This design was run with a modified .lib file in place of the original IHP SG13G2 PDK's. Gate delays, capacitances and power were changed (see the excerpt below), so these are not the results of the original IHP SG13G2. The PDK's .lef, .gds and wire RC files are unchanged.

==> config.mk <==
export PLATFORM = ihp-sg13g2
export DESIGN_NAME = agc_timer_flat
export DESIGN_NICKNAME = d
export VERILOG_FILES = /design/src/rtl/agc_timer_pkg.sv /design/src/rtl/agc_timer_if.sv /design/src/rtl/agc_pipa_counter.sv /design/src/rtl/agc_timer.sv /design/src/flat_wrapper.sv
export SDC_FILE = /design/constraint.sdc
export NUM_CORES = 1
export LEC_CHECK = 0
export BUFFER_PORTS_ARGS = -buffer_cell sg13g2_buf_2
export CORE_MARGIN = 24
export CORE_UTILIZATION = 35
export CTS_BUF_LIST = sg13g2_buf_2
export DETAILED_ROUTE_END_ITERATION = 8
export LIB_FILES = /design/modified/sg13g2_stdcell_typ_1p20V_25C.lib
export SLEW_MARGIN = 10
export SYNTH_ARGS = -nofsm -noshare
export SYNTH_HDL_FRONTEND = slang
export SYNTH_SLANG_ARGS = --single-unit
==> constraint.sdc <==
create_clock -name SIM_CLK -period 0.9 [get_ports SIM_CLK]
set_input_delay 0.18 -clock SIM_CLK [delete_from_list [all_inputs] [get_ports SIM_CLK]]
set_output_delay 0.18 -clock SIM_CLK [all_outputs]
set_load 0.02 [all_outputs]
==> src/rtl/agc_timer_pkg.sv <==
// agc_timer_pkg: constants and types shared by the AGC timing core.
package agc_timer_pkg;
  localparam int TP_COUNT = 12;
  localparam logic [11:0] T12_ONEHOT = 12'h800;
  localparam int GOJAM_TICKS = 13;
  localparam logic [4:0] PIPDAT_PHASE = 5'b11000;
  typedef logic [TP_COUNT-1:0] tp_t;
  typedef enum logic [1:0] {MON_RUN, MON_HALT, MON_START} mon_state_t;
endpackage

==> src/rtl/agc_timer_if.sv <==
// agc_timer_if: signal bundle between the AGC timing core and its environment.
// slave modport (core side): CLOCK and PIPA pulses in; MT, MGOJAM, MSTPIT_n, PIPASW,
// PIPDAT, SCALER and the PIPA accumulators out. MSTP/MSTRT exist only with AGC_MONITOR_EN.
interface agc_timer_if import agc_timer_pkg::*; #(
  parameter int SCALER_BITS = 17,
  parameter int PIPA_BITS = 15
);
  logic CLOCK;
  logic PIPAXp, PIPAXm, PIPAYp, PIPAYm, PIPAZp, PIPAZm;
`ifdef AGC_MONITOR_EN
  logic MSTP, MSTRT;
`endif
  tp_t MT;
  logic MGOJAM, MSTPIT_n, PIPASW, PIPDAT;
  logic [SCALER_BITS-1:0] SCALER;
  logic [PIPA_BITS-1:0] PIPAX, PIPAY, PIPAZ;
  modport slave (
    input CLOCK, PIPAXp, PIPAXm, PIPAYp, PIPAYm, PIPAZp, PIPAZm,
`ifdef AGC_MONITOR_EN
    input MSTP, MSTRT,
`endif
    output MT, MGOJAM, MSTPIT_n, PIPASW, PIPDAT, SCALER, PIPAX, PIPAY, PIPAZ
  );
  modport master (
    output CLOCK, PIPAXp, PIPAXm, PIPAYp, PIPAYm, PIPAZp, PIPAZm,
`ifdef AGC_MONITOR_EN
    output MSTP, MSTRT,
`endif
    input MT, MGOJAM, MSTPIT_n, PIPASW, PIPDAT, SCALER, PIPAX, PIPAY, PIPAZ
  );
endinterface

==> src/rtl/agc_pipa_counter.sv <==
// agc_pipa_counter: one PIPA axis; synchronises p/m pulses and keeps a wrapping up/down count.
// Ports: SIM_CLK, SIM_RST_n (async, active-low), p (+1 pulse), m (-1 pulse), acc (count).
module agc_pipa_counter import agc_timer_pkg::*; #(
  parameter int W = 15
) (
  input  logic         SIM_CLK,
  input  logic         SIM_RST_n,
  input  logic         p,
  input  logic         m,
  output logic [W-1:0] acc
);
  logic [2:0] p_sync_q, p_sync_d, m_sync_q, m_sync_d;
  logic [W-1:0] acc_q, acc_d;
  logic p_rise, m_rise;
  always_comb begin
    p_sync_d = {p_sync_q[1:0], p};
    m_sync_d = {m_sync_q[1:0], m};
    p_rise = p_sync_q[1] & ~p_sync_q[2];
    m_rise = m_sync_q[1] & ~m_sync_q[2];
    // coincident up and down pulses cancel
    acc_d = (p_rise == m_rise) ? acc_q : p_rise ? acc_q + W'(1) : acc_q - W'(1);
  end
  always_ff @(posedge SIM_CLK or negedge SIM_RST_n)
    if (!SIM_RST_n) begin
      p_sync_q <= '0;
      m_sync_q <= '0;
      acc_q <= '0;
    end else begin
      p_sync_q <= p_sync_d;
      m_sync_q <= m_sync_d;
      acc_q <= acc_d;
    end
  assign acc = acc_q;
endmodule

==> src/rtl/agc_timer.sv <==
// agc_timer: AGC timing core -- CLOCK sync, 12-phase timepulse ring, GOJAM, scaler, PIPA counts.
// Ports: SIM_CLK, SIM_RST_n (async, active-low), bus (agc_timer_if.slave).
// Optional monitor stop/start ring control is built when AGC_MONITOR_EN is defined.
module agc_timer import agc_timer_pkg::*; #(
  parameter int PRESCALE = 10,
  parameter int SCALER_BITS = 17,
  parameter int PIPA_BITS = 15
) (
  input logic SIM_CLK,
  input logic SIM_RST_n,
  agc_timer_if.slave bus
);
  localparam int PS_W = $clog2(PRESCALE);
  logic [2:0] clk_sync_q, clk_sync_d;
  logic half_q, half_d;
  tp_t mt_q, mt_d;
  logic mgojam_q, mgojam_d;
  logic [3:0] gj_cnt_q, gj_cnt_d;
  logic [PS_W-1:0] ps_q, ps_d;
  logic [SCALER_BITS-1:0] scaler_q, scaler_d;
  logic clk_rise, tick, adv, mstpit_n;
  always_comb begin
    clk_sync_d = {clk_sync_q[1:0], bus.CLOCK};
    clk_rise = clk_sync_q[1] & ~clk_sync_q[2];
    // a tick on every second synchronised CLOCK rise
    half_d = half_q ^ clk_rise;
    tick = clk_rise & half_q;
    mt_d = adv ? {mt_q[TP_COUNT-2:0], mt_q[TP_COUNT-1]} : mt_q;
    // GOJAM drops on the advance that completes the first MCT back into T01
    gj_cnt_d = (adv && mgojam_q) ? gj_cnt_q + 4'd1 : gj_cnt_q;
    mgojam_d = mgojam_q && !(adv && gj_cnt_q == 4'(GOJAM_TICKS - 1));
    ps_d = tick ? ((ps_q == PS_W'(PRESCALE - 1)) ? '0 : ps_q + PS_W'(1)) : ps_q;
    scaler_d = (tick && ps_q == PS_W'(PRESCALE - 1)) ? scaler_q + SCALER_BITS'(1) : scaler_q;
  end
  always_ff @(posedge SIM_CLK or negedge SIM_RST_n)
    if (!SIM_RST_n) begin
      clk_sync_q <= '0;
      half_q <= 1'b0;
      mt_q <= T12_ONEHOT;
      mgojam_q <= 1'b1;
      gj_cnt_q <= '0;
      ps_q <= '0;
      scaler_q <= '0;
    end else begin
      clk_sync_q <= clk_sync_d;
      half_q <= half_d;
      mt_q <= mt_d;
      mgojam_q <= mgojam_d;
      gj_cnt_q <= gj_cnt_d;
      ps_q <= ps_d;
      scaler_q <= scaler_d;
    end
`ifdef AGC_MONITOR_EN
  mon_state_t st_q, st_d;
  logic [1:0] stp_sync_q, stp_sync_d;
  logic [2:0] strt_sync_q, strt_sync_d;
  logic strt_rise;
  // MON_START is armed by MSTRT and forces one advance out of T12; RUN then
  // carries the ring round to T12, where a still-set MSTP halts it again.
  always_comb begin
    stp_sync_d = {stp_sync_q[0], bus.MSTP};
    strt_sync_d = {strt_sync_q[1:0], bus.MSTRT};
    strt_rise = strt_sync_q[1] & ~strt_sync_q[2];
    st_d = st_q;
    adv = 1'b0;
    case (st_q)
      MON_RUN:
        if (tick) begin
          if (mt_q == T12_ONEHOT && stp_sync_q[1]) st_d = MON_HALT;
          else adv = 1'b1;
        end
      MON_HALT:
        if (strt_rise) st_d = MON_START;
        else if (tick && !stp_sync_q[1]) begin
          adv = 1'b1;
          st_d = MON_RUN;
        end
      MON_START:
        if (tick) begin
          adv = 1'b1;
          st_d = MON_RUN;
        end
      default: st_d = MON_RUN;
    endcase
    mstpit_n = st_q == MON_RUN;
  end
  always_ff @(posedge SIM_CLK or negedge SIM_RST_n)
    if (!SIM_RST_n) begin
      st_q <= MON_RUN;
      stp_sync_q <= '0;
      strt_sync_q <= '0;
    end else begin
      st_q <= st_d;
      stp_sync_q <= stp_sync_d;
      strt_sync_q <= strt_sync_d;
    end
`else
  always_comb begin
    adv = tick;
    mstpit_n = 1'b1;
  end
`endif
  assign bus.MT = mt_q;
  assign bus.MGOJAM = mgojam_q;
  assign bus.MSTPIT_n = mstpit_n;
  assign bus.SCALER = scaler_q;
  assign bus.PIPASW = scaler_q[4];
  assign bus.PIPDAT = scaler_q[4:0] == PIPDAT_PHASE;
  agc_pipa_counter #(.W(PIPA_BITS)) u_pipa_x (.SIM_CLK(SIM_CLK), .SIM_RST_n(SIM_RST_n), .p(bus.PIPAXp), .m(bus.PIPAXm), .acc(bus.PIPAX));
  agc_pipa_counter #(.W(PIPA_BITS)) u_pipa_y (.SIM_CLK(SIM_CLK), .SIM_RST_n(SIM_RST_n), .p(bus.PIPAYp), .m(bus.PIPAYm), .acc(bus.PIPAY));
  agc_pipa_counter #(.W(PIPA_BITS)) u_pipa_z (.SIM_CLK(SIM_CLK), .SIM_RST_n(SIM_RST_n), .p(bus.PIPAZp), .m(bus.PIPAZm), .acc(bus.PIPAZ));
endmodule

==> src/flat_wrapper.sv <==
// flat-port wrapper written by rule: the top's interface ports become plain ports
module agc_timer_flat import agc_timer_pkg::*;
#(
  parameter int PRESCALE = 10,
  parameter int SCALER_BITS = 17,
  parameter int PIPA_BITS = 15
)
  (SIM_CLK, SIM_RST_n, bus_CLOCK, bus_PIPAXp, bus_PIPAXm, bus_PIPAYp, bus_PIPAYm, bus_PIPAZp, bus_PIPAZm, bus_MT, bus_MGOJAM, bus_MSTPIT_n, bus_PIPASW, bus_PIPDAT, bus_SCALER, bus_PIPAX, bus_PIPAY, bus_PIPAZ);
  agc_timer_if #(.SCALER_BITS(SCALER_BITS), .PIPA_BITS(PIPA_BITS)) bus_i ();
  input logic SIM_CLK;
  input logic SIM_RST_n;
  input wire logic [$bits(bus_i.CLOCK)-1:0] bus_CLOCK;
  input wire logic [$bits(bus_i.PIPAXp)-1:0] bus_PIPAXp;
  input wire logic [$bits(bus_i.PIPAXm)-1:0] bus_PIPAXm;
  input wire logic [$bits(bus_i.PIPAYp)-1:0] bus_PIPAYp;
  input wire logic [$bits(bus_i.PIPAYm)-1:0] bus_PIPAYm;
  input wire logic [$bits(bus_i.PIPAZp)-1:0] bus_PIPAZp;
  input wire logic [$bits(bus_i.PIPAZm)-1:0] bus_PIPAZm;
  output wire logic [$bits(bus_i.MT)-1:0] bus_MT;
  output wire logic [$bits(bus_i.MGOJAM)-1:0] bus_MGOJAM;
  output wire logic [$bits(bus_i.MSTPIT_n)-1:0] bus_MSTPIT_n;
  output wire logic [$bits(bus_i.PIPASW)-1:0] bus_PIPASW;
  output wire logic [$bits(bus_i.PIPDAT)-1:0] bus_PIPDAT;
  output wire logic [$bits(bus_i.SCALER)-1:0] bus_SCALER;
  output wire logic [$bits(bus_i.PIPAX)-1:0] bus_PIPAX;
  output wire logic [$bits(bus_i.PIPAY)-1:0] bus_PIPAY;
  output wire logic [$bits(bus_i.PIPAZ)-1:0] bus_PIPAZ;
  assign bus_i.CLOCK = bus_CLOCK;
  assign bus_i.PIPAXp = bus_PIPAXp;
  assign bus_i.PIPAXm = bus_PIPAXm;
  assign bus_i.PIPAYp = bus_PIPAYp;
  assign bus_i.PIPAYm = bus_PIPAYm;
  assign bus_i.PIPAZp = bus_PIPAZp;
  assign bus_i.PIPAZm = bus_PIPAZm;
  assign bus_MT = bus_i.MT;
  assign bus_MGOJAM = bus_i.MGOJAM;
  assign bus_MSTPIT_n = bus_i.MSTPIT_n;
  assign bus_PIPASW = bus_i.PIPASW;
  assign bus_PIPDAT = bus_i.PIPDAT;
  assign bus_SCALER = bus_i.SCALER;
  assign bus_PIPAX = bus_i.PIPAX;
  assign bus_PIPAY = bus_i.PIPAY;
  assign bus_PIPAZ = bus_i.PIPAZ;
  agc_timer #(.PRESCALE(PRESCALE), .SCALER_BITS(SCALER_BITS), .PIPA_BITS(PIPA_BITS)) u_core (.SIM_CLK(SIM_CLK), .SIM_RST_n(SIM_RST_n), .bus(bus_i));
endmodule
==> ihp-sg13g2_excerpts/config.mk <==
# From ihp-sg13g2/config.mk (excerpt)
# The design's config.mk overrides what is set with ?=.
export DONT_USE_CELLS += \
sg13g2_lgcp_1 \
sg13g2_sighold \
sg13g2_slgcp_1 \
sg13g2_dfrbp_2
export IO_PLACER_V ?= Metal2
export IO_PLACER_H ?= Metal3
export CORE_MARGIN ?= 17.5
export PLACE_DENSITY ?= 0.65
export MIN_ROUTING_LAYER    ?= Metal2
export MAX_ROUTING_LAYER    ?= Metal5
==> ihp-sg13g2_excerpts/tech.lef <==
# From ihp-sg13g2/lef/sg13g2_tech.lef (excerpt)
LAYER Metal2
  TYPE ROUTING ;
  DIRECTION VERTICAL ;
  PITCH 0.48 ;
  WIDTH 0.20 ;
END Metal2
LAYER Metal3
  TYPE ROUTING ;
  DIRECTION HORIZONTAL ;
  PITCH 0.42 ;
  WIDTH 0.20 ;
END Metal3
LAYER Metal4
  TYPE ROUTING ;
  DIRECTION VERTICAL ;
  PITCH 0.48 ;
  WIDTH 0.20 ;
END Metal4
LAYER Metal5
  TYPE ROUTING ;
  DIRECTION HORIZONTAL ;
  PITCH 0.42 ;
  WIDTH 0.20 ;
END Metal5
# From ihp-sg13g2/lef/sg13g2_stdcell.lef (excerpt)
SITE CoreSite
  CLASS CORE ;
  SIZE 0.48 BY 3.78 ;
END CoreSite
==> ihp-sg13g2_excerpts/setRC.tcl <==
# From ihp-sg13g2/setRC.tcl (excerpt)
# Resistance in kohm and capacitance in pF, per um of wire. Final timing uses extracted values instead.
set_layer_rc -layer Metal2 -resistance 2.53519E-03 -capacitance 1.69121E-04
set_layer_rc -layer Metal3 -resistance 1.54329E-03 -capacitance 1.82832E-04
set_layer_rc -layer Metal4 -resistance 6.31424E-04 -capacitance 1.66454E-04
set_layer_rc -layer Metal5 -resistance 6.84051E-04 -capacitance 8.57431E-05
set_wire_rc -signal -resistance 2.07259E-03 -capacitance 1.73072E-04
set_wire_rc -clock -resistance 2.48603E-03 -capacitance 1.44812E-04
==> ihp-sg13g2_excerpts/modified/cells.lib <==
/* modified .lib: these are not the original PDK's values */
/* An excerpt, not the whole library; the values are the modified ones that the flow read. It holds,
   for a selection of cell families, the type with the most total area after synthesis. It also
   covers part of the worst setup path after layout. Some of that path's arcs have their delay
   table, with only the index points near the path's slews and loads. Of an arc's conditions, only
   those that set its delay on the path are kept. The other tables are samples, cut to their first
   index points. Other cells, attributes and tables are omitted. */
/* /design/modified/sg13g2_stdcell_typ_1p20V_25C.lib (modified) */
library (sg13g2_stdcell_typ_1p20V_25C) {
  delay_model : table_lookup;
  capacitive_load_unit (1,pf);
  leakage_power_unit : "1pW";
  time_unit : "1ns";
  voltage_unit : "1V";
  nom_voltage : 1.2;
  power_lut_template (POWER_7x7ds1) {
    variable_1 : input_transition_time;
    variable_2 : total_output_net_capacitance;
  }
  lu_table_template (TIMING_DELAY_7x7ds1) {
    variable_1 : input_net_transition;
    variable_2 : total_output_net_capacitance;
  }
  power_lut_template (passive_POWER_7x1ds1) {
    variable_1 : input_transition_time;
  }
  cell (sg13g2_a21oi_1) {
    area : 9.072;
    cell_leakage_power : 169.426;
    pin (Y) {
      direction : "output";
      function : "!((A1*A2)+B1)";
      max_capacitance : 0.3;
      timing () {
        related_pin : "A1";
        timing_sense : negative_unate;
        timing_type : combinational;
        cell_rise (TIMING_DELAY_7x7ds1) {
          index_1 ("0.0186, 0.0966, 0.174");
          index_2 ("0.001, 0.0234, 0.039");
          values ( \
            "0.050663, 0.192999, 0.290235", \
            "0.0784596, 0.228055, 0.325749", \
            "0.0936755, 0.257528, 0.356465" \
          );
        }
      }
    }
    pin (A1) {
      direction : "input";
      capacitance : 0.0022303;
    }
    pin (A2) {
      direction : "input";
      capacitance : 0.00225662;
    }
    pin (B1) {
      direction : "input";
      capacitance : 0.00212993;
    }
  }
  cell (sg13g2_and3_1) {
    area : 12.7008;
    cell_leakage_power : 244.926;
    pin (X) {
      direction : "output";
      function : "(A*B*C)";
      max_capacitance : 0.3;
      timing () {
        related_pin : "B";
        timing_sense : positive_unate;
        timing_type : combinational;
        cell_rise (TIMING_DELAY_7x7ds1) {
          index_1 ("0.0186, 0.0966");
          index_2 ("0.001, 0.0234");
          values ( \
            "0.0882033, 0.155369", \
            "0.115505, 0.183312" \
          );
        }
      }
    }
    pin (A) {
      direction : "input";
      capacitance : 0.00230751;
    }
    pin (B) {
      direction : "input";
      capacitance : 0.00228811;
    }
    pin (C) {
      direction : "input";
      capacitance : 0.00229546;
    }
  }
  cell (sg13g2_buf_1) {
    area : 7.2576;
    cell_leakage_power : 110.317;
    pin (X) {
      direction : "output";
      function : "A";
      max_capacitance : 0.3;
      timing () {
        related_pin : "A";
        timing_sense : positive_unate;
        timing_type : combinational;
        cell_rise (TIMING_DELAY_7x7ds1) {
          index_1 ("0.0186, 0.0966");
          index_2 ("0.001, 0.0234");
          values ( \
            "0.0298205, 0.069189", \
            "0.0497846, 0.0895368" \
          );
        }
      }
    }
    pin (A) {
      direction : "input";
      capacitance : 0.00172018;
    }
  }
  cell (sg13g2_dfrbpq_1) {
    area : 48.9888;
    cell_leakage_power : 724.933;
    pin (Q) {
      direction : "output";
      function : "IQ";
      max_capacitance : 0.3;
      timing () {
        related_pin : "CLK";
        timing_sense : non_unate;
        timing_type : rising_edge;
        cell_rise (TIMING_DELAY_7x7ds1) {
          index_1 ("0.0186, 0.0966");
          index_2 ("0.001, 0.0234, 0.039");
          values ( \
            "0.107855, 0.152874, 0.182762", \
            "0.133779, 0.179194, 0.209162" \
          );
        }
      }
    }
    pin (CLK) {
      direction : "input";
      capacitance : 0.00276968;
      internal_power () {
        rise_power (passive_POWER_7x1ds1) {
          index_1 ("0.0186, 0.0966, 0.174");
          values ( \
            "0.0187796, 0.0181228, 0.0181677" \
          );
        }
      }
    }
    pin (D) {
      direction : "input";
      capacitance : 0.00141962;
    }
    pin (RESET_B) {
      direction : "input";
      capacitance : 0.00508666;
    }
    ff (IQ,IQN) {
      clear : "RESET_B'";
      clocked_on : "CLK";
      next_state : "D";
    }
  }
  cell (sg13g2_inv_1) {
    area : 5.4432;
    cell_leakage_power : 61.7431;
    pin (Y) {
      direction : "output";
      function : "!(A)";
      max_capacitance : 0.3;
      timing () {
        related_pin : "A";
        timing_sense : negative_unate;
        timing_type : combinational;
        cell_rise (TIMING_DELAY_7x7ds1) {
          index_1 ("0.0186, 0.0966, 0.174");
          index_2 ("0.001, 0.0234");
          values ( \
            "0.0180969, 0.0747093", \
            "0.0350534, 0.112094", \
            "0.0435242, 0.141706" \
          );
        }
      }
    }
    pin (A) {
      direction : "input";
      capacitance : 0.00266673;
    }
  }
  cell (sg13g2_mux2_1) {
    area : 18.144;
    cell_leakage_power : 241.412;
    pin (X) {
      direction : "output";
      function : "(!S*A0)+(S*A1)";
      max_capacitance : 0.3;
      timing () {
        related_pin : "A0";
        timing_sense : positive_unate;
        timing_type : combinational;
        cell_rise (TIMING_DELAY_7x7ds1) {
          index_1 ("0.0186, 0.0966");
          index_2 ("0.001, 0.0234, 0.039");
          values ( \
            "0.0676534, 0.128128, 0.16614", \
            "0.0980647, 0.158824, 0.196918" \
          );
        }
      }
      internal_power () {
        related_pin : "S";
        rise_power (POWER_7x7ds1) {
          index_1 ("0.0186, 0.0966, 0.174");
          index_2 ("0.001, 0.0234, 0.039");
          values ( \
            "0.0165197, 0.0172124, 0.0172625", \
            "0.0163535, 0.017011, 0.0171173", \
            "0.0162967, 0.0168254, 0.0169375" \
          );
        }
      }
    }
    pin (A0) {
      direction : "input";
      capacitance : 0.00269713;
    }
    pin (A1) {
      direction : "input";
      capacitance : 0.00279807;
    }
    pin (S) {
      direction : "input";
      capacitance : 0.0048988;
    }
  }
  cell (sg13g2_nand4_1) {
    area : 10.8864;
    cell_leakage_power : 80.5832;
    pin (Y) {
      direction : "output";
      function : "!(A*B*C*D)";
      max_capacitance : 0.3;
      timing () {
        related_pin : "A";
        timing_sense : negative_unate;
        timing_type : combinational;
        cell_fall (TIMING_DELAY_7x7ds1) {
          index_1 ("0.0186, 0.0966");
          index_2 ("0.001, 0.0234, 0.039");
          values ( \
            "0.058285, 0.240934, 0.365889", \
            "0.0849495, 0.274891, 0.400314" \
          );
        }
      }
    }
    pin (A) {
      direction : "input";
      capacitance : 0.00255522;
    }
    pin (B) {
      direction : "input";
      capacitance : 0.0026792;
    }
    pin (C) {
      direction : "input";
      capacitance : 0.00269587;
    }
    pin (D) {
      direction : "input";
      capacitance : 0.00266941;
    }
  }
  cell (sg13g2_nor2_1) {
    area : 7.2576;
    cell_leakage_power : 92.0451;
    pin (Y) {
      direction : "output";
      function : "!(A+B)";
      max_capacitance : 0.3;
      timing () {
        related_pin : "A";
        timing_sense : negative_unate;
        timing_type : combinational;
        cell_rise (TIMING_DELAY_7x7ds1) {
          index_1 ("0.0186, 0.0966");
          index_2 ("0.001, 0.0234, 0.039");
          values ( \
            "0.029783, 0.122771, 0.186514", \
            "0.0465835, 0.144868, 0.208826" \
          );
        }
      }
    }
    pin (A) {
      direction : "input";
      capacitance : 0.00212848;
    }
    pin (B) {
      direction : "input";
      capacitance : 0.00204334;
    }
  }
  cell (sg13g2_o21ai_1) {
    area : 9.072;
    cell_leakage_power : 220.354;
    pin (Y) {
      direction : "output";
      function : "!((A1+A2)*B1)";
      max_capacitance : 0.3;
      timing () {
        related_pin : "A1";
        timing_sense : negative_unate;
        timing_type : combinational;
        cell_rise (TIMING_DELAY_7x7ds1) {
          index_1 ("0.0186, 0.0966");
          index_2 ("0.001, 0.0234, 0.039");
          values ( \
            "0.0574837, 0.192319, 0.284646", \
            "0.0819995, 0.220188, 0.312758" \
          );
        }
      }
    }
    pin (A1) {
      direction : "input";
      capacitance : 0.00323669;
    }
    pin (A2) {
      direction : "input";
      capacitance : 0.00320698;
    }
    pin (B1) {
      direction : "input";
      capacitance : 0.00308124;
    }
  }
  cell (sg13g2_or2_1) {
    area : 9.072;
    cell_leakage_power : 171.194;
    pin (X) {
      direction : "output";
      function : "(A+B)";
      max_capacitance : 0.3;
      timing () {
        related_pin : "A";
        timing_sense : positive_unate;
        timing_type : combinational;
        cell_rise (TIMING_DELAY_7x7ds1) {
          index_1 ("0.0186, 0.0966, 0.174");
          index_2 ("0.001, 0.0234, 0.039");
          values ( \
            "0.0417114, 0.0905323, 0.122673", \
            "0.0692125, 0.118421, 0.1506", \
            "0.0869478, 0.136799, 0.168949" \
          );
        }
      }
    }
    pin (A) {
      direction : "input";
      capacitance : 0.00259219;
    }
    pin (B) {
      direction : "input";
      capacitance : 0.00241198;
    }
  }
  cell (sg13g2_tiehi) {
    area : 7.2576;
    cell_leakage_power : 57.4854;
    pin (L_HI) {
      direction : "output";
      function : "1";
    }
  }
  cell (sg13g2_xnor2_1) {
    area : 14.5152;
    cell_leakage_power : 270.726;
    pin (Y) {
      direction : "output";
      function : "!(A^B)";
      max_capacitance : 0.3;
      internal_power () {
        related_pin : "B";
        rise_power (POWER_7x7ds1) {
          index_1 ("0.0186, 0.0966, 0.174");
          index_2 ("0.001, 0.0234");
          values ( \
            "0.0143184, 0.0142589", \
            "0.0137114, 0.0139952", \
            "0.0137215, 0.0140203" \
          );
        }
      }
    }
    pin (A) {
      direction : "input";
      capacitance : 0.00410391;
    }
    pin (B) {
      direction : "input";
      capacitance : 0.00371447;
    }
  }
  cell (sg13g2_xor2_1) {
    area : 14.5152;
    pin (X) {
      direction : "output";
      function : "(A^B)";
      max_capacitance : 0.3;
      timing () {
        related_pin : "B";
        timing_sense : positive_unate;
        timing_type : combinational;
        when : "!A";
        cell_rise (TIMING_DELAY_7x7ds1) {
          index_1 ("0.0186, 0.0966, 0.174");
          index_2 ("0.001, 0.0234");
          values ( \
            "0.0524012, 0.142343", \
            "0.0743232, 0.165785", \
            "0.0892276, 0.180743" \
          );
        }
      }
    }
    pin (A) {
      direction : "input";
      capacitance : 0.00419405;
    }
    pin (B) {
      direction : "input";
      capacitance : 0.003749;
    }
  }
}
(results with the modified .lib)
=== Cells and area after synthesis, for the excerpt's cell types ===
{| class="wikitable"
|+ Cells by type
! library cell !! number !! total area (um2)
|-
| dfrbpq_1 || 105 || 5,143.8
|-
| xnor2_1 || 55 || 798.3
|-
| mux2_1 || 16 || 290.3
|-
| buf_1 || 36 || 261.3
|-
| xor2_1 || 18 || 261.3
|-
| nand4_1 || 18 || 196.0
|-
| nor2_1 || 21 || 152.4
|-
| and3_1 || 11 || 139.7
|-
| a21oi_1 || 13 || 117.9
|-
| o21ai_1 || 11 || 99.8
|-
| inv_1 || 13 || 70.8
|-
| or2_1 || 5 || 45.4
|-
| tiehi || 1 || 7.3
|-
| other types (16) || 114 || 1,128.2
|-
| total || 437 || 8,712.4
|}

=== Worst setup path after layout, arc by arc ===
With extracted wires. A load is pins plus wire; the timer also models wire resistance, so a delay can differ from the table's value at that load.

* Path kind: reg-to-reg
* Clock arrival at the launching flip-flop: 0.1887 ns

{| class="wikitable"
|+ Arc by arc
! library cell !! pins !! transitions !! input wire delay (ns) !! input transition (ns) !! load capacitance (pF) !! cell delay (ns) !! arrival at the output (ns)
|-
| dfrbpq_1 || CLK -> Q || rise -> rise || 0.0000 || 0.0445 || 0.0202 || 0.1549 || 0.3436
|-
| and3_1 || B -> X || rise -> rise || 0.0002 || 0.0616 || 0.0186 || 0.1560 || 0.4998
|-
| and4_1 || D -> X || rise -> rise || 0.0003 || 0.0809 || 0.0127 || 0.1828 || 0.6829
|-
| nand4_1 || A -> Y || rise -> fall || 0.0001 || 0.0668 || 0.0035 || 0.0958 || 0.7788
|-
| a21oi_1 || A1 -> Y || fall -> rise || 0.0000 || 0.0843 || 0.0051 || 0.1014 || 0.8802
|-
| xor2_1 || B -> X || rise -> rise || 0.0000 || 0.0866 || 0.0017 || 0.0744 || 0.9546
|}

* Arrival time: 0.9546 ns
* Data required time: 1.0109 ns
* Path slack: 0.0562 ns

(results with the modified .lib)
==> run metrics <==
status finished, violations left; violated checks max-fanout violations; Fin. Hold Viols 0; Yosys cell types 29; initial antenna violation count 0; Min Clock Period, post-route 0.844 ns; Max Cap Violations 0; Post-Route WL 15,100 µm; Die Ht 206 µm; Vias 3,448; critical path class reg2reg; CTS Root Cell buf_2; Yosys top cell by area dfrbpq_1; CTS Buf Count 17; syn_nets 446; largest net degree at the start of global routing 17; Static Leak 976 nW; Setup crit end kind flip-flop; CP startpoint kind flip-flop; Initial Util 35.7%; drt drc 0; Layout Nets 580; max-fanout violation count 1; P per Cell Area 2100 nW/µm²; total global-route track usage 4.87%; H-tree depth 4; clk buf depth 2; cell count after synthesis 437; synth top area cells dfrbpq_1, xnor2_1, mux2_1; Setup-failing EPs final 0; 1st-iter DRT viols 129; Top Ports 87; worst clock skew 0.0116 ns; Tightest Pin Transition 0.185 ns; Tap Cells 0; syn avg cell area 19.9 µm²; number of diodes 0; register area share after synthesis 59.0%; post-synth top area share 59.0%; Place WS 0.0404 ns; Commonest cells post-synth dfrbpq_1, xnor2_1, buf_1; synthesized cell area 8710 µm²; most common cell in the synthesized netlist dfrbpq_1; num rows 41; Port Buffers 85; Post-Route Utilization 40.8%; first-pass GRT wire length 23,500 µm; CTS clk-pin slew, worst paths 0.05 ns; Filler cells 1,486; Tcrit/Tclk final 93.8%; core region area 24,400 µm²; DP HPWL 11,500 µm; PnR worst setup slack 0.0562 ns; IR drop worst, VDD 25.8 mV; final-report max-slew violation count 0; Horiz. Die Dim 206 µm; Via density 5.99; Skew-Pair Late Insertion Delay 0.20 ns; Overflow after GRT 0; # clock sinks 105; share of layout cells above drive strength 1 18.9%; class of the worst hold path in2async; fmax 1.19 GHz; flops & latches, synth 105; Worst Path Required 1.01 ns; Register-to-Register Path Depth 5; drt wl/cell 26.2 µm; Max-slew headroom 92.6%; top_reg_cell synth dfrbpq_1; Area Growth Syn to Fin 14.3%; CTS tree built; CP Data Arrival Time 0.95 ns; Yosys warning total 1; Die ar. 42,300 µm²; GP Congestion 0.506; crit-path max FO 5; Detailed Routing Iterations Pass 1 4; reg2reg setup slack 0.06 ns; vias in the first global route 3,543; Antenna Violating Nets Remaining 0
==> cells in the final DEF (no fill, tap or decap), types with 5 or more instances in the layout <==
| cell | synthesis | layout |
|---|---|---|
| nand3_1 | 17 | 17 |
| buf_2 | 0 | 104 |
| xnor2_1 | 55 | 55 |
| inv_1 | 13 | 20 |
| dfrbpq_1 | 105 | 105 |
| buf_1 | 36 | 59 |
| and3_1 | 11 | 11 |
| dlygate4sd3_1 | 0 | 7 |
| nor3_1 | 15 | 14 |
| mux2_1 | 16 | 16 |
| or2_1 | 5 | 5 |
| nor2b_1 | 6 | 6 |
| xor2_1 | 18 | 18 |
| nand4_1 | 18 | 18 |
| nand2_1 | 21 | 21 |
| and2_1 | 11 | 11 |
| a22oi_1 | 10 | 10 |
| o21ai_1 | 11 | 11 |
| nor2_1 | 21 | 21 |
| nor4_1 | 10 | 9 |
| a21oi_1 | 13 | 13 |
| nand2b_1 | 9 | 8 |
==> final cells by class <==
cell class	instances	area, µm²	area share (%)
flip-flops and latches	105	5140	51.6
multi-input cells	280	3220	32.3
tie cells	1	7.26	0.0729
repair buffers	153	1330	13.4
clock buffers	17	154	1.55
inverters	13	70.8	0.710
clock inverters	7	38.1	0.383
==> metrics by stage <==
step | instance area (µm²) | hold slack [ns] | total power, mW | setup TNS (ns) | cells
2_1_floorplan | 8710 | 0.126 | 17.6 | 0 | 437
3_3_place_gp | 9580 | 0.127 | 19.3 | 0 | 538
3_5_place_dp | 9580 | 0.126 | 19.5 | 0 | 538
4_1_cts | 9770 | 0.0110 | 21.1 | 0 | 562
5_1_grt | 9960 | 0.0837 | 21.6 | -0.0443 | 576
6_report | 9960 | 0.131 | 20.9 | 0 | 576
==> worst paths after layout <==
path | from | endpoint
worst min-delay path | SIM_RST_n | u_core.bus.SCALER[1]$_DFFE_PN0P_
worst max-delay path | u_core.u_pipa_z.acc[5]$_DFFE_PN0N_ | u_core.u_pipa_z.acc[10]$_DFFE_PN0N_
min in group SIM_CLK | u_core.u_pipa_y.m_sync_q[0]$_DFF_PN0_ | u_core.u_pipa_y.m_sync_q[1]$_DFF_PN0_
worst min register to register | u_core.u_pipa_y.m_sync_q[0]$_DFF_PN0_ | u_core.u_pipa_y.m_sync_q[1]$_DFF_PN0_
max in group asynchronous | SIM_RST_n | u_core.u_pipa_x.p_sync_q[1]$_DFF_PN0_
worst max register to register | u_core.u_pipa_z.acc[5]$_DFFE_PN0N_ | u_core.u_pipa_z.acc[10]$_DFFE_PN0N_
==> power breakdown <==
| part | internal, mW | switching (mW) |
|---|---|---|
| Combinational | 2.68 | 1.82 |
| Sequential | 13.9 | 0.815 |
| Clock | 0.654 | 0.970 |
| Total | 17.3 | 3.61 |
==> critical path, stage by stage (launching register included) <==
cell      delay (ns)
dfrbpq_1        0.15
and3_1          0.16
and4_1          0.18
nand4_1         0.10
a21oi_1         0.10
xor2_1          0.07
==> kinds of logic (layout without fill, tap and decap cells) <==
| logic type | Yosys count | count (layout) | share of synthesized area, % |
|---|---|---|---|
| other | 1 | 1 | 0.0833 |
| flip-flops | 105 | 105 | 59.0 |
| multiplexers | 16 | 16 | 3.33 |
| buffers and inverters | 51 | 190 | 4.25 |
| AO/OA/AOI/OAI | 35 | 35 | 3.89 |
| AND/OR/NAND/NOR | 156 | 156 | 17.2 |
| XOR/XNOR | 73 | 73 | 12.2 |
==> registers in the layout (all words and copies together) (netlist names) <==
| name | cells |
|---|---|
| u_core.bus.SCALER | 17 |
| u_core.u_pipa_x.acc | 15 |
| u_core.u_pipa_y.acc | 15 |
| u_core.u_pipa_z.acc | 15 |
| u_core.bus.MT | 12 |
| u_core.gj_cnt_q | 4 |
| u_core.ps_q | 4 |
| u_core.clk_sync_q | 3 |
| u_core.u_pipa_x.m_sync_q | 3 |
| u_core.u_pipa_x.p_sync_q | 3 |
| u_core.u_pipa_y.m_sync_q | 3 |
| u_core.u_pipa_y.p_sync_q | 3 |
| u_core.u_pipa_z.m_sync_q | 3 |
| u_core.u_pipa_z.p_sync_q | 3 |
| u_core.bus.MGOJAM | 1 |
| u_core.half_q | 1 |
==> what timing repair did <==
action                                  CTS  global route
setup buffers                             0             7
endpoints found under the setup margin    0            20
hold buffers                              0             7
hold endpoints to repair                  0             7
gates resized for setup                   0             3
==> routing by layer <==
layer   track usage (%)  up-vias  routed length [µm]
Metal1                -     1828                   -
Metal2             12.0     1570                8270
Metal3             7.88       50                6490
Metal4            0.105        0                 301
Metal5                0        -                   0
(Power assumes the default switching activity.)
